--- src/rtl/equation_pkg.sv ---
`default_nettype none
// ============================================================================
// Module      : equation_pkg
// Description : Shared widths and pipeline depth for the equation datapath.
//               IN_W    - operand width
//               OUT_W   - result / partial-sum width (results wrap mod 2^OUT_W)
//               LATENCY - rising edges from operand sampling to E
// Revision    : 1.0 - initial release
// ============================================================================
package equation_pkg;

  localparam int IN_W    = 8;
  localparam int OUT_W   = 16;
  localparam int LATENCY = 4;

  // Operand sum needs two guard bits so that three IN_W operands never overflow.
  localparam int SUM_W   = IN_W + 2;

endpackage
`default_nettype wire

--- src/rtl/equation_mac.sv ---
`default_nettype none
// ============================================================================
// Module      : equation_mac
// Description : Registered multiply-accumulate stage.
//               out <= acc_in + x*y  (mod 2^OUT_W), async active-high reset.
// Ports       : clk    - rising-edge clock
//               rst    - asynchronous active-high reset, clears out
//               acc_in - partial sum from the previous stage
//               x, y   - unsigned operands
//               out    - registered partial sum
// Revision    : 1.0 - initial release
// ============================================================================
module equation_mac
  import equation_pkg::*;
(
  input  logic             clk,
  input  logic             rst,
  input  logic [OUT_W-1:0] acc_in,
  input  logic [IN_W-1:0]  x,
  input  logic [IN_W-1:0]  y,
  output logic [OUT_W-1:0] out
);

  logic [OUT_W-1:0] prod;

  // Operands are zero-extended first so the 8x8 product is exact in 16 bits.
  assign prod = OUT_W'(x) * OUT_W'(y);

  always_ff @(posedge clk or posedge rst) begin
    if (rst) begin
      out <= '0;
    end else begin
      out <= acc_in + prod;
    end
  end

endmodule
`default_nettype wire

--- src/rtl/equation.sv ---
`default_nettype none
// ============================================================================
// Module      : equation
// Description : Four-stage pipeline computing
//               E = A*B + B*C + A*C + A + B + C  (mod 2^16)
//               One operand set accepted per cycle, result after 4 edges.
// Ports       : clk      - rising-edge clock
//               rst      - asynchronous active-high reset, clears all state
//               A, B, C  - 8-bit unsigned operands
//               s1       - stage-1 register, A*B
//               s2       - stage-2 register, A*B + B*C
//               s3       - stage-3 register, A*B + B*C + A*C
//               E        - final result
// Revision    : 1.0 - initial release
// ============================================================================
module equation
  import equation_pkg::*;
(
  input  logic             clk,
  input  logic             rst,
  input  logic [IN_W-1:0]  A,
  input  logic [IN_W-1:0]  B,
  input  logic [IN_W-1:0]  C,
  output logic [OUT_W-1:0] s1,
  output logic [OUT_W-1:0] s2,
  output logic [OUT_W-1:0] s3,
  output logic [OUT_W-1:0] E
);

  // Operand copies: index k holds the operands that entered k edges ago,
  // so each stage sees the operands belonging to its own partial sum.
  logic [IN_W-1:0] a_dly [1:LATENCY-1];
  logic [IN_W-1:0] b_dly [1:LATENCY-1];
  logic [IN_W-1:0] c_dly [1:LATENCY-1];

  logic [SUM_W-1:0] opnd_sum;

  always_ff @(posedge clk or posedge rst) begin
    if (rst) begin
      a_dly[1] <= '0;
      b_dly[1] <= '0;
      c_dly[1] <= '0;
    end else begin
      a_dly[1] <= A;
      b_dly[1] <= B;
      c_dly[1] <= C;
    end
  end

  for (genvar k = 2; k < LATENCY; k++) begin : g_dly
    always_ff @(posedge clk or posedge rst) begin
      if (rst) begin
        a_dly[k] <= '0;
        b_dly[k] <= '0;
        c_dly[k] <= '0;
      end else begin
        a_dly[k] <= a_dly[k-1];
        b_dly[k] <= b_dly[k-1];
        c_dly[k] <= c_dly[k-1];
      end
    end
  end

  // Stage 1: A*B, nothing to accumulate yet.
  equation_mac u_stage1 (
    .clk    (clk),
    .rst    (rst),
    .acc_in ('0),
    .x      (A),
    .y      (B),
    .out    (s1)
  );

  // Stage 2: add B*C using the operands that produced s1.
  equation_mac u_stage2 (
    .clk    (clk),
    .rst    (rst),
    .acc_in (s1),
    .x      (b_dly[1]),
    .y      (c_dly[1]),
    .out    (s2)
  );

  // Stage 3: add A*C using the operands that produced s2.
  equation_mac u_stage3 (
    .clk    (clk),
    .rst    (rst),
    .acc_in (s2),
    .x      (a_dly[2]),
    .y      (c_dly[2]),
    .out    (s3)
  );

  // Stage 4: add the linear terms; sum is widened before adding to avoid loss.
  assign opnd_sum = SUM_W'(a_dly[LATENCY-1]) + SUM_W'(b_dly[LATENCY-1])
                  + SUM_W'(c_dly[LATENCY-1]);

  always_ff @(posedge clk or posedge rst) begin
    if (rst) begin
      E <= '0;
    end else begin
      E <= s3 + OUT_W'(opnd_sum);
    end
  end

endmodule
`default_nettype wire

--- config.mk ---
export PLATFORM = asap7
export DESIGN_NAME = equation
export DESIGN_NICKNAME = d
export VERILOG_FILES = /design/src/rtl/equation_pkg.sv /design/src/rtl/equation_mac.sv /design/src/rtl/equation.sv
export SDC_FILE = /design/constraint.sdc
export NUM_CORES = 1
export LEC_CHECK = 0
export ABC_CLOCK_PERIOD_IN_PS = 1510
export BUFFER_PORTS_ARGS = -buffer_cell BUFx2_ASAP7_75t_R
export CORE_ASPECT_RATIO = 0.75
export CORE_MARGIN = 0.75
export CORE_UTILIZATION = 41
export CORNER = WC
export DETAILED_ROUTE_END_ITERATION = 7
export PLACE_DENSITY = 0.7
export SYNTH_ARGS = -nofsm -noshare
export SYNTH_HDL_FRONTEND = slang
export SYNTH_SLANG_ARGS = --single-unit
export TNS_END_PERCENT = 20
--- constraint.sdc ---
# times in ps, capacitances in fF
create_clock -name clk -period 1510 [get_ports clk]
set_clock_uncertainty 20 [all_clocks]
set_input_delay 302 -clock clk [delete_from_list [all_inputs] [get_ports clk]]
set_output_delay 302 -clock clk [all_outputs]
set_load 5 [all_outputs]
==> results of run 1 <==
## metal layers
| metal | GRT usage | part of all wire |
|---|---|---|
| M3 | 0.157 | 0.52 |
| M5 | 0.0169 | 0.022 |
| M6 | 0 | 0 |
| M4 | 0.0226 | 0.085 |
| M2 | 0.173 | 0.38 |
| M7 | 0 | 0 |
## state kept, by name, summed over array words and instances, names as in the netlist
register	cells
b_dly	24
u_stage2.out	16
E	16
u_stage3.out	16
u_stage1.out	16
c_dly	24
a_dly	24
## report_power, final
part           switching (µW)  internal (µW)  total [µW]  leakage (µW)
sequential               18.4            117         136         0.338
combinational             256            299         556          1.18
clock                    38.1           68.2         106         0.143
## cell usage in the layout (no fill, tap or decap), drive strengths merged, types with 19 or more instances in the layout
cell,count
MAJ,67
DFFASRHQN,136
XOR2,46
OR2,52
NAND2,19
NOR2,104
FA,137
TIEHI,136
OA211,20
INV,304
BUF,113
XNOR2,122
AND2,79
OA21,20
## stage by stage
step	cells	worst slack (ps)
after floorplan	1376	242
after global placement	1546	230
after detailed placement	1546	218
after CTS	1576	250
after global routing	1576	200
final	1576	254
## layout make-up
cell class | count | area (µm²) | area share
Clock buffer | 21 | 5.96 | 0.0317
Sequential cell | 136 | 51.6 | 0.274
Clock inverter | 9 | 0.816 | 0.00434
Tap cell | 128 | 3.73 | 0.0198
Tie cell | 136 | 5.95 | 0.0316
Multi-Input combinational cell | 759 | 101 | 0.534
Timing Repair Buffer | 92 | 6.78 | 0.0360
Inverter | 295 | 12.9 | 0.0687
## final timing paths
path                       cells past startpoint           startpoint  slack [ps]                    endpoint
hold reg to reg                                1  b_dly[10]$_DFF_PP0_          42          b_dly[2]$_DFF_PP0_
max in group asynchronous                      3                  rst        1047              E[9]$_DFF_PP0_
min in group asynchronous                      2                  rst         210         a_dly[17]$_DFF_PP0_
setup reg to reg                              16   c_dly[9]$_DFF_PP0_         254  u_stage3.out[15]$_DFF_PP0_
setup / recovery                              16   c_dly[9]$_DFF_PP0_         254  u_stage3.out[15]$_DFF_PP0_
hold / removal                                 1  b_dly[10]$_DFF_PP0_          42          b_dly[2]$_DFF_PP0_
## kinds of logic (layout without fill, tap and decap cells)
logic type / Yosys count / count (layout)
compound gates: 86 / 86
xor+xnor: 168 / 168
simple gates: 301 / 301
flops: 136 / 136
buf+inv: 345 / 417
fa+ha+maj: 204 / 204
other cells: 1 / 136
==> impl_metrics.csv, run 1 <==
group,metric,value,unit
logic_synthesis,synth_top_cell_area_share,0.306,
cts,ctsLongestPathBuffers,2,
final_layout,finish.utilization,0.466,
logic_synthesis,synth_largest_area_cell,"DFFASRHQNx1_ASAP7_75t_R",
final_layout,num-nets-final,1600,
critical_path,critical_path.max_fanout,13,
route,wl_per_cell,1.75,µm
cts,clock_latency,114,ps
cts,clk_root_buffer_cell,"BUFx8_ASAP7_75t_R",
power_and_ir_drop,leakage_power,1.66,µW
logic_synthesis,synth_xor_xnor_area_share,0.160,
critical_path,critical_path_required,1568,ps
logic_synthesis,seq_area_frac_synth,0.306,
final_layout,fill_cells,1981,
floorplan,io_pins,90,
global_route,wire_length_of_the_first_global_routing_pass,4.65,mm
timing,slew_violations,0,
critical_path,critical_path.endpoint_type,"register",
timing,final_count_of_negative_setup_slack_endpoints,0,
critical_path,critical_path.slowest_cell,"FAx1_ASAP7_75t_R",
route,route.antenna.remaining_nets,0,
timing,slew-limit-headroom,0.303,
final_layout,final_area,188,µm²
logic_synthesis,total_of_flip_flops_plus_latches_after_synthesis,136,
timing,totalNegativeSetupSlack,0,ps
route,via_density_per_instance,6.32,
logic_synthesis,syn_inst,1241,
critical_path,cpLargestDelayFamily,"adder cells",
route,initialDrtViolationCount,283,
timing,grt_setup_unrepaired,"no",
global_route,globalRoute.totalOverflow,0,
logic_synthesis,synth.area.top_cells,"DFFASRHQNx1_ASAP7_75t_R 31%, FAx1_ASAP7_75t_R 17%, XNOR2x2_ASAP7_75t_R 11%",
cts,cts.sinks,136,
cts,tritoncts.num_buffers,17,
floorplan,die_h,19.1,µm
critical_path,worstPathCellList,"OR2x2 > FAx1 > FAx1 > INVx1 > FAx1 > INVx1 > FAx1 > MAJx2 > OR4x1 > AO32x1 > OA211x2 > MAJx2 > MAJx2 > MAJx2 > OA22x2 > XNOR2x2",
global_route,grt_start_max_net_pins,83,
route,drt_pass1_iterations,4,
route,detail_route.wirelength.m2,1.03,mm
floorplan,dieWidth,24.9,µm
timing,finalCriticalPeriod,1256,ps
placement,input_output_buffers,89,
route,wl_m4,233,µm
logic_synthesis,asr_flop_ratio_synth,1.00,
power_and_ir_drop,total_power,798,µW
power_and_ir_drop,peakVddDrop,0.00138,V
route,dr_total_vias,9966,
logic_synthesis,synth_common_cells,"295 x INVx1_ASAP7_75t_R, 137 x FAx1_ASAP7_75t_R, 136 x DFFASRHQNx1_ASAP7_75t_R",
floorplan,placeableCoreArea,404,µm²
logic_synthesis,post_synth_instance_area,169,µm²
logic_synthesis,complex_gate_fraction_of_the_synthesized_area,0.0592,
floorplan,initial_utilization,0.418,
critical_path,worst_setup_sp_type,"register",
power_and_ir_drop,power_density,4240,mW/mm²
cts,cts-htree-levels,4,
floorplan,die_area,475,µm²
timing,worst-slew-pin-transition,223,ps
route,m3_length,1.43,mm
route,drc_errors,0,
critical_path,worst-setup-path-type,"reg -> reg",
critical_path,slowest_delay,192,ps
logic_synthesis,yosysWarnings,1,
placement,finalWeightedCongestion,0.534,
cts,cts_setup_buffers,0,
final_layout,antenna_cells_inserted,0,
logic_synthesis,adder_and_majority_gate_portion_of_the_synthesized_area,0.218,
route,totalWireLength,2.76,mm
flow_run,cap_viol_max_count,0,
cts,post_cts_resize_count,0,
logic_synthesis,syn-mean-instance-area,0.136,µm²
logic_synthesis,simple_logic_cell_fraction_of_the_synthesized_area,0.159,
logic_synthesis,synth.most_common_cell,"INVx1_ASAP7_75t_R",
logic_synthesis,postSynth.topFlopCell,"DFFASRHQNx1_ASAP7_75t_R",
placement,post-dp-hpwl,2.33,mm
timing,fmaxAchievable,796,MHz
global_route,gr-usage-all-layers,0.0760,
timing,timing.hold.ws,41.9,ps
logic_synthesis,synth_cell_types,32,
worst_hold_path,min_path_type,"reg -> reg",
placement,detailed_place.area,182,µm²
final_layout,post_route_cells_drive_above_1_share,0.367,
critical_path,cp.buffers_inverters,2,
floorplan,num_rows,64,
timing,final.period_utilization,0.832,
global_route,grt_pass1_vias,9696,
cts,cts_tree,"done",
cts,clkSlewWorstSetupHoldPaths,18,ps
timing,hold_violations,0,
critical_path,critical_path_arrival,1314,ps
final_layout,area.growth.synth_to_final,11.6,%
logic_synthesis,synth_comb_area_leader,"adder cells",
cts,holdBufCountCts,0,
outcome,run_status,"complete, no violations",
(Power assumes the default switching activity.)
==> run 2, diff against run 1 <==
--- a/config.mk
+++ b/config.mk
@@ -5,7 +5,7 @@
 export SDC_FILE = /design/constraint.sdc
 export NUM_CORES = 1
 export LEC_CHECK = 0
-export ABC_CLOCK_PERIOD_IN_PS = 1510
+export ABC_CLOCK_PERIOD_IN_PS = 1285
 export BUFFER_PORTS_ARGS = -buffer_cell BUFx2_ASAP7_75t_R
 export CORE_ASPECT_RATIO = 0.75
 export CORE_MARGIN = 0.75
==> constraint.sdc (replaced) <==
# times in ps, capacitances in fF
create_clock -name clk -period 1285 [get_ports clk]
set_clock_uncertainty 20 [all_clocks]
set_input_delay 257 -clock clk [delete_from_list [all_inputs] [get_ports clk]]
set_output_delay 257 -clock clk [all_outputs]
set_load 5 [all_outputs]
==> run 2 against run 1 <==
Compared with the run above:
- register-to-register slack worse by 180 ps
- power is 18% higher
- non-clock buffer count rose by 19
- critical endpoint unchanged
- maximum frequency increased by 3.7%
- flip-flop and latch count is the same
- sequential power rose by 16%
- combinational power rose by 17%
- clock-buffer cell count increased by 1
- wire length is 1.1% higher
- cell area grew 1.1%
==> impl_metrics.csv, run 2 (synthesis results as in run 1) <==
group,metric,value,unit
outcome,run_status,"complete, no violations",
timing,fmaxAchievable,826,MHz
floorplan,die_h,19.1,µm
route,via_density_per_instance,6.23,
critical_path,worstRegToRegCells,16,
route,m3_length,1.46,mm
route,initialDrtViolationCount,241,
route,wl_per_cell,1.74,µm
critical_path,crit-reg2reg-launch,"c_dly[11]$_DFF_PP0_",
route,detail_route.wirelength.m2,1.03,mm
cts,ctsLongestPathBuffers,2,
worst_hold_path,min_path_cells,1,
power_and_ir_drop,total_power,941,µW
critical_path,worst-setup-path-type,"reg -> reg",
route,dr_total_vias,9956,
cts,clock_latency,117,ps
timing,grt_setup_unrepaired,"no",
timing,hold_violations,0,
route,top_signal_layer_used,"M5",
global_route,gr-usage-all-layers,0.0770,
critical_path,ff2ff_setup_slack,74,ps
timing,worst-slew-pin-transition,279,ps
final_layout,num-nets-final,1619,
timing,slew_violations,0,
cts,cts-htree-levels,4,
floorplan,io_pins,90,
global_route,grt_pass1_vias,9831,
critical_path,critical_path_required,1342,ps
floorplan,die_area,475,µm²
final_layout,layout_top_registers,"a_dly x24, b_dly x24, c_dly x24",
worst_hold_path,min_path_type,"reg -> reg",
final_layout,post_route_cells_drive_above_1_share,0.376,
power_and_ir_drop,power_density,4940,mW/mm²
floorplan,num_rows,64,
cts,cts.sinks,136,
route,route.antenna.remaining_nets,0,
critical_path,regToRegEndpoint,"u_stage3.out[15]$_DFF_PP0_",
critical_path,critical_path.max_fanout,9,
route,wl_m4,240,µm
cts,cts_setup_buffers,0,
timing,final.period_utilization,0.943,
placement,finalWeightedCongestion,0.533,
route,drt_pass1_iterations,4,
flow_run,cap_viol_max_count,0,
cts,clk_root_buffer_cell,"BUFx8_ASAP7_75t_R",
timing,finalCriticalPeriod,1211,ps
cts,cts_tree,"done",
critical_path,worst_setup_sp_type,"register",
worst_hold_path,hold_crit_endpoint,"b_dly[5]$_DFF_PP0_",
timing,final_count_of_negative_setup_slack_endpoints,0,
final_layout,commonest_cells_after_routing_fill_and_taps_aside,"294 x INVx1_ASAP7_75t_R, 137 x FAx1_ASAP7_75t_R, 136 x DFFASRHQNx1_ASAP7_75t_R, 136 x TIEHIx1_ASAP7_75t_R, 118 x XNOR2x2_ASAP7_75t_R",
final_layout,layout.cells.most_common,"INVx1_ASAP7_75t_R",
placement,input_output_buffers,89,
timing,totalNegativeSetupSlack,0,ps
power_and_ir_drop,leakage_power,1.68,µW
global_route,wire_length_of_the_first_global_routing_pass,4.72,mm
final_layout,area.growth.synth_to_final,12.9,%
floorplan,placeableCoreArea,404,µm²
floorplan,initial_utilization,0.418,
final_layout,antenna_cells_inserted,0,
critical_path,critical_path_arrival,1269,ps
cts,holdBufCountCts,0,
worst_hold_path,hold_path_startpoint,"b_dly[13]$_DFF_PP0_",
critical_path,critical_path.endpoint_type,"register",
final_layout,final_area,190,µm²
cts,clkSlewWorstSetupHoldPaths,18,ps
route,totalWireLength,2.79,mm
floorplan,dieWidth,24.9,µm
global_route,globalRoute.totalOverflow,0,
power_and_ir_drop,peakVddDrop,0.00184,V
global_route,grt_start_max_net_pins,73,
placement,post-dp-hpwl,2.38,mm
timing,slew-limit-headroom,0.129,
placement,detailed_place.area,183,µm²
route,drc_errors,0,
cts,tritoncts.num_buffers,17,
cts,post_cts_resize_count,0,
-- run 2: cell types whose count changed in the layout (fill, tap and decap cells not counted), sizes merged --
cell / previous run / this run
CKINVDC: 0 / 2
INV: 304 / 303
BUF: 113 / 133
-- run 2: area by class of cell --
| class | instances | area, µm² |
|---|---|---|
| fill | 1963 | 214 |
| multi-input combinational | 759 | 101 |
| sequential | 136 | 51.6 |
| inverter | 295 | 12.9 |
| timing repair buffer | 111 | 8.14 |
| clock buffer | 22 | 6.17 |
| tie | 136 | 5.95 |
| tap | 128 | 3.73 |
| clock inverter | 10 | 1.40 |
-- run 2: how the worst max path moves through the flow --
stage / startpoint / endpoint / slack, ps / depth (start not counted)
final: c_dly[11]$_DFF_PP0_ / u_stage3.out[15]$_DFF_PP0_ / 74 / 16
after global routing: c_dly[12]$_DFF_PP0_ / u_stage3.out[15]$_DFF_PP0_ / 25 / 16
after CTS: c_dly[11]$_DFF_PP0_ / u_stage3.out[15]$_DFF_PP0_ / 69 / 16
after detailed placement: A[1] / u_stage1.out[14]$_DFF_PP0_ / 38 / 19
after global placement: A[1] / u_stage1.out[14]$_DFF_PP0_ / 46 / 19
after floorplan: A[0] / u_stage1.out[15]$_DFF_PP0_ / 62 / 22
-- run 2: per-stage QoR --
step | std cells | setup slack, ps | utilization | hold slack [ps]
6_report | 1597 | 73.7 | 0.471 | 44.1
5_1_grt | 1597 | 24.8 | 0.471 | 49.8
4_1_cts | 1597 | 69.5 | 0.471 | 44.3
3_5_place_dp | 1565 | 38.3 | 0.453 | 48.1
3_3_place_gp | 1565 | 46.0 | 0.453 | 48.0
2_1_floorplan | 1376 | 62.3 | - | 47.2
-- run 2: power breakdown --
part	total, µW	internal [µW]	switching [µW]
Clock	131	83.4	47.1
Sequential	158	138	19.8
Combinational	653	351	301
Total	941	572	368
-- run 2: critical path, stage by stage (launching register included) --
cell                     delay, ps
DFFASRHQNx1_ASAP7_75t_R        143
NOR2x1_ASAP7_75t_R              64
FAx1_ASAP7_75t_R                97
INVx1_ASAP7_75t_R               31
FAx1_ASAP7_75t_R                63
INVx1_ASAP7_75t_R               29
FAx1_ASAP7_75t_R                63
INVx1_ASAP7_75t_R               29
FAx1_ASAP7_75t_R               219
OR4x1_ASAP7_75t_R               81
AO32x1_ASAP7_75t_R              45
OA211x2_ASAP7_75t_R             63
MAJx2_ASAP7_75t_R               46
MAJx2_ASAP7_75t_R               50
MAJx2_ASAP7_75t_R               45
OA22x2_ASAP7_75t_R              41
XNOR2x2_ASAP7_75t_R             43
-- run 2: per-layer routing --
metal,global-route usage,up-vias
M1,-,3674
M2,0.180,5764
M3,0.159,451
M4,0.0210,67
M5,0.0149,0
M6,0,0
M7,0,-
==> run 3, diff against run 2 <==
--- a/config.mk
+++ b/config.mk
@@ -13,7 +13,10 @@
 export CORNER = WC
 export DETAILED_ROUTE_END_ITERATION = 7
 export PLACE_DENSITY = 0.7
+export SKIP_CTS_REPAIR_TIMING = 1
 export SYNTH_ARGS = -nofsm -noshare
 export SYNTH_HDL_FRONTEND = slang
+export SYNTH_HIERARCHICAL = 1
+export SYNTH_MINIMUM_KEEP_SIZE = 0
 export SYNTH_SLANG_ARGS = --single-unit
 export TNS_END_PERCENT = 20
==> run 3 against run 2 <==
Compared with the run above:
- clock power barely moved
- wire length rose by 20%
- setup slack got worse by 31 ps
- cell area rose by 10%
- power rose by 15%
- core utilization fell by 0.53 points
==> impl_metrics.csv, run 3 <==
group,metric,value,unit
floorplan,initial_utilization,0.413,
route,initialDrtViolationCount,218,
logic_synthesis,synth_common_cells,"334 x INVx1_ASAP7_75t_R, 164 x AND2x2_ASAP7_75t_R, 148 x FAx1_ASAP7_75t_R",
final_layout,layout.cells.most_common,"INVx1_ASAP7_75t_R",
global_route,gr-usage-all-layers,0.0802,
timing,final_count_of_negative_setup_slack_endpoints,0,
cts,cts-htree-levels,4,
timing,fmaxAchievable,805,MHz
cts,cts.sinks,136,
placement,input_output_buffers,89,
timing,finalCriticalPeriod,1242,ps
timing,worst-slew-pin-transition,246,ps
logic_synthesis,seq_area_frac_synth,0.276,
final_layout,layout.cells.non_filler,1811,
critical_path,critical_path_required,1340,ps
timing,hold_violations,0,
timing,slew-limit-headroom,0.231,
floorplan,placeableCoreArea,451,µm²
global_route,grt_start_max_net_pins,52,
power_and_ir_drop,power_density,5170,mW/mm²
floorplan,die_area,522,µm²
route,dr_total_vias,11634,
floorplan,dieWidth,26.1,µm
critical_path,critical_path_arrival,1297,ps
cts,clk_root_buffer_cell,"BUFx8_ASAP7_75t_R",
logic_synthesis,total_of_flip_flops_plus_latches_after_synthesis,136,
logic_synthesis,yosysWarnings,35,
cts,ctsLongestPathBuffers,2,
final_layout,area.growth.synth_to_final,12.8,%
global_route,grt_pass1_vias,11198,
logic_synthesis,syn_inst,1397,
timing,totalNegativeSetupSlack,0,ps
global_route,wire_length_of_the_first_global_routing_pass,5.47,mm
worst_hold_path,min_path_type,"reg -> reg",
power_and_ir_drop,leakage_power,1.86,µW
logic_synthesis,post_synth_instance_area,187,µm²
logic_synthesis,synth_cell_types,42,
critical_path,worst-setup-path-type,"reg -> reg",
cts,tritoncts.num_buffers,17,
cts,cts_tree,"done",
logic_synthesis,postSynth.topFlopCell,"DFFASRHQNx1_ASAP7_75t_R",
logic_synthesis,synth.most_common_cell,"INVx1_ASAP7_75t_R",
placement,finalWeightedCongestion,0.579,
route,route.antenna.remaining_nets,0,
logic_synthesis,asr_flop_ratio_synth,1.00,
route,totalWireLength,3.34,mm
critical_path,critical_path.endpoint_type,"register",
flow_run,cap_viol_max_count,0,
route,wl_per_cell,1.84,µm
outcome,run_status,"complete, no violations",
critical_path,critical_path.max_fanout,12,
floorplan,io_pins,90,
route,drt_pass1_iterations,4,
logic_synthesis,synth.area.top_cells,"DFFASRHQNx1_ASAP7_75t_R 28%, FAx1_ASAP7_75t_R 16%, XNOR2x2_ASAP7_75t_R 9.8%",
cts,clkSlewWorstSetupHoldPaths,20,ps
final_layout,commonest_cells_after_routing_fill_and_taps_aside,"333 x INVx1_ASAP7_75t_R, 164 x AND2x2_ASAP7_75t_R, 148 x FAx1_ASAP7_75t_R",
logic_synthesis,syn-mean-instance-area,0.134,µm²
placement,post-dp-hpwl,2.79,mm
timing,slew_violations,0,
power_and_ir_drop,peakVddDrop,0.00283,V
floorplan,num_rows,68,
final_layout,post_route_cells_drive_above_1_share,0.379,
cts,clock_latency,113,ps
floorplan,die_h,20.0,µm
timing,final.period_utilization,0.966,
logic_synthesis,synth_top_cell_area_share,0.276,
route,via_density_per_instance,6.42,
critical_path,worst_setup_sp_type,"register",
final_layout,antenna_cells_inserted,0,
final_layout,layout_top_registers,"a_dly x24, b_dly x24, c_dly x24",
logic_synthesis,synth_largest_area_cell,"DFFASRHQNx1_ASAP7_75t_R",
placement,dpl.cell_count,1773,
final_layout,fill_cells,2219,
global_route,globalRoute.totalOverflow,0,
route,drc_errors,0,
final_layout,num-nets-final,1836,
timing,grt_setup_unrepaired,"no",
==> run 3: cell types whose count changed after synthesis, moves of 14 or more <==
cell,change
BUFx6f_ASAP7_75t_R,+14
NAND2x1_ASAP7_75t_R,+41
MAJx2_ASAP7_75t_R,-16
AND2x2_ASAP7_75t_R,+85
NOR2x1_ASAP7_75t_R,-73
OR2x2_ASAP7_75t_R,-37
INVx1_ASAP7_75t_R,+39
XNOR2x1_ASAP7_75t_R,+17
AND3x1_ASAP7_75t_R,+17
==> run 3: path summary, 6_finish.rpt <==
kind,slack [ps],startpoint,depth (start not counted),to
setup reg to reg,43,c_dly[16]$_DFF_PP0_,22,u_stage2/out[15]$_DFF_PP0_
hold / removal,41,b_dly[12]$_DFF_PP0_,1,b_dly[4]$_DFF_PP0_
setup / recovery,43,c_dly[16]$_DFF_PP0_,22,u_stage2/out[15]$_DFF_PP0_
hold reg to reg,41,b_dly[12]$_DFF_PP0_,1,b_dly[4]$_DFF_PP0_
max in group asynchronous,852,rst,3,a_dly[8]$_DFF_PP0_
min in group asynchronous,183,rst,2,E[6]$_DFF_PP0_
==> run 3: layout make-up <==
type                       instances  area, µm²  area share
tie                              163       7.13      0.0339
clock buffer                      18       5.48      0.0261
clock inverter                    14       1.87     0.00887
inverter                         334       14.7      0.0697
tap                              136       3.97      0.0189
multi-input combinational        868        115       0.548
sequential                       136       51.6       0.245
timing repair buffer             142       10.5      0.0499
==> run 3: logic make-up after synthesis <==
family / Yosys count / synth area share
AO/OA/AOI/OAI: 115 / 0.0758
XOR/XNOR: 191 / 0.166
adder cells (fa/ha/maj): 199 / 0.198
buffers and inverters: 388 / 0.105
flip-flops: 136 / 0.276
other: 5 / 0.00117
AND/OR/NAND/NOR: 363 / 0.178
==> run 3: power breakdown <==
part	total (µW)	internal (µW)	switching [µW]
Sequential	150	141	8.06
Clock	129	77.1	51.3
Combinational	808	413	393
==> run 3: layer usage <==
| layer | part of all wire | track usage | wire (µm) |
|---|---|---|---|
| M7 | 0 | 0 | 0 |
| M6 | 0 | 0 | 0 |
| M5 | 0.016 | 0.0139 | 55 |
| M4 | 0.074 | 0.0175 | 247 |
| M3 | 0.52 | 0.170 | 1750 |
| M2 | 0.38 | 0.188 | 1280 |
==> run 3: worst max-delay path, stage by stage, from the launching register on <==
cell and delay [ps]:
DFFASRHQNx1_ASAP7_75t_R 84, INVx1_ASAP7_75t_R 27, BUFx2_ASAP7_75t_R 36, BUFx2_ASAP7_75t_R 55, AND2x2_ASAP7_75t_R 49, FAx1_ASAP7_75t_R 63, INVx1_ASAP7_75t_R 29, FAx1_ASAP7_75t_R 108
XOR2x2_ASAP7_75t_R 69, FAx1_ASAP7_75t_R 97, INVx1_ASAP7_75t_R 47, FAx1_ASAP7_75t_R 34, INVx1_ASAP7_75t_R 27, FAx1_ASAP7_75t_R 41, MAJx2_ASAP7_75t_R 58, MAJx2_ASAP7_75t_R 47
MAJx2_ASAP7_75t_R 46, MAJx2_ASAP7_75t_R 48, MAJx2_ASAP7_75t_R 46, MAJx2_ASAP7_75t_R 52, OR4x1_ASAP7_75t_R 61, AND5x1_ASAP7_75t_R 42, XNOR2x1_ASAP7_75t_R 18
==> run 3: through the flow <==
stage	cell area, µm²	power [µW]	utilization	setup WS, ps	hold slack (ps)
2_1_floorplan	193	864	-	2.04	47.2
3_3_place_gp	202	947	0.449	6.75	47.8
3_5_place_dp	202	955	0.449	-1.80	47.7
4_1_cts	210	1090	0.465	-9.05	41.4
5_1_grt	210	1130	0.466	0.571	43.2
6_report	210	1090	0.466	43.1	41.4
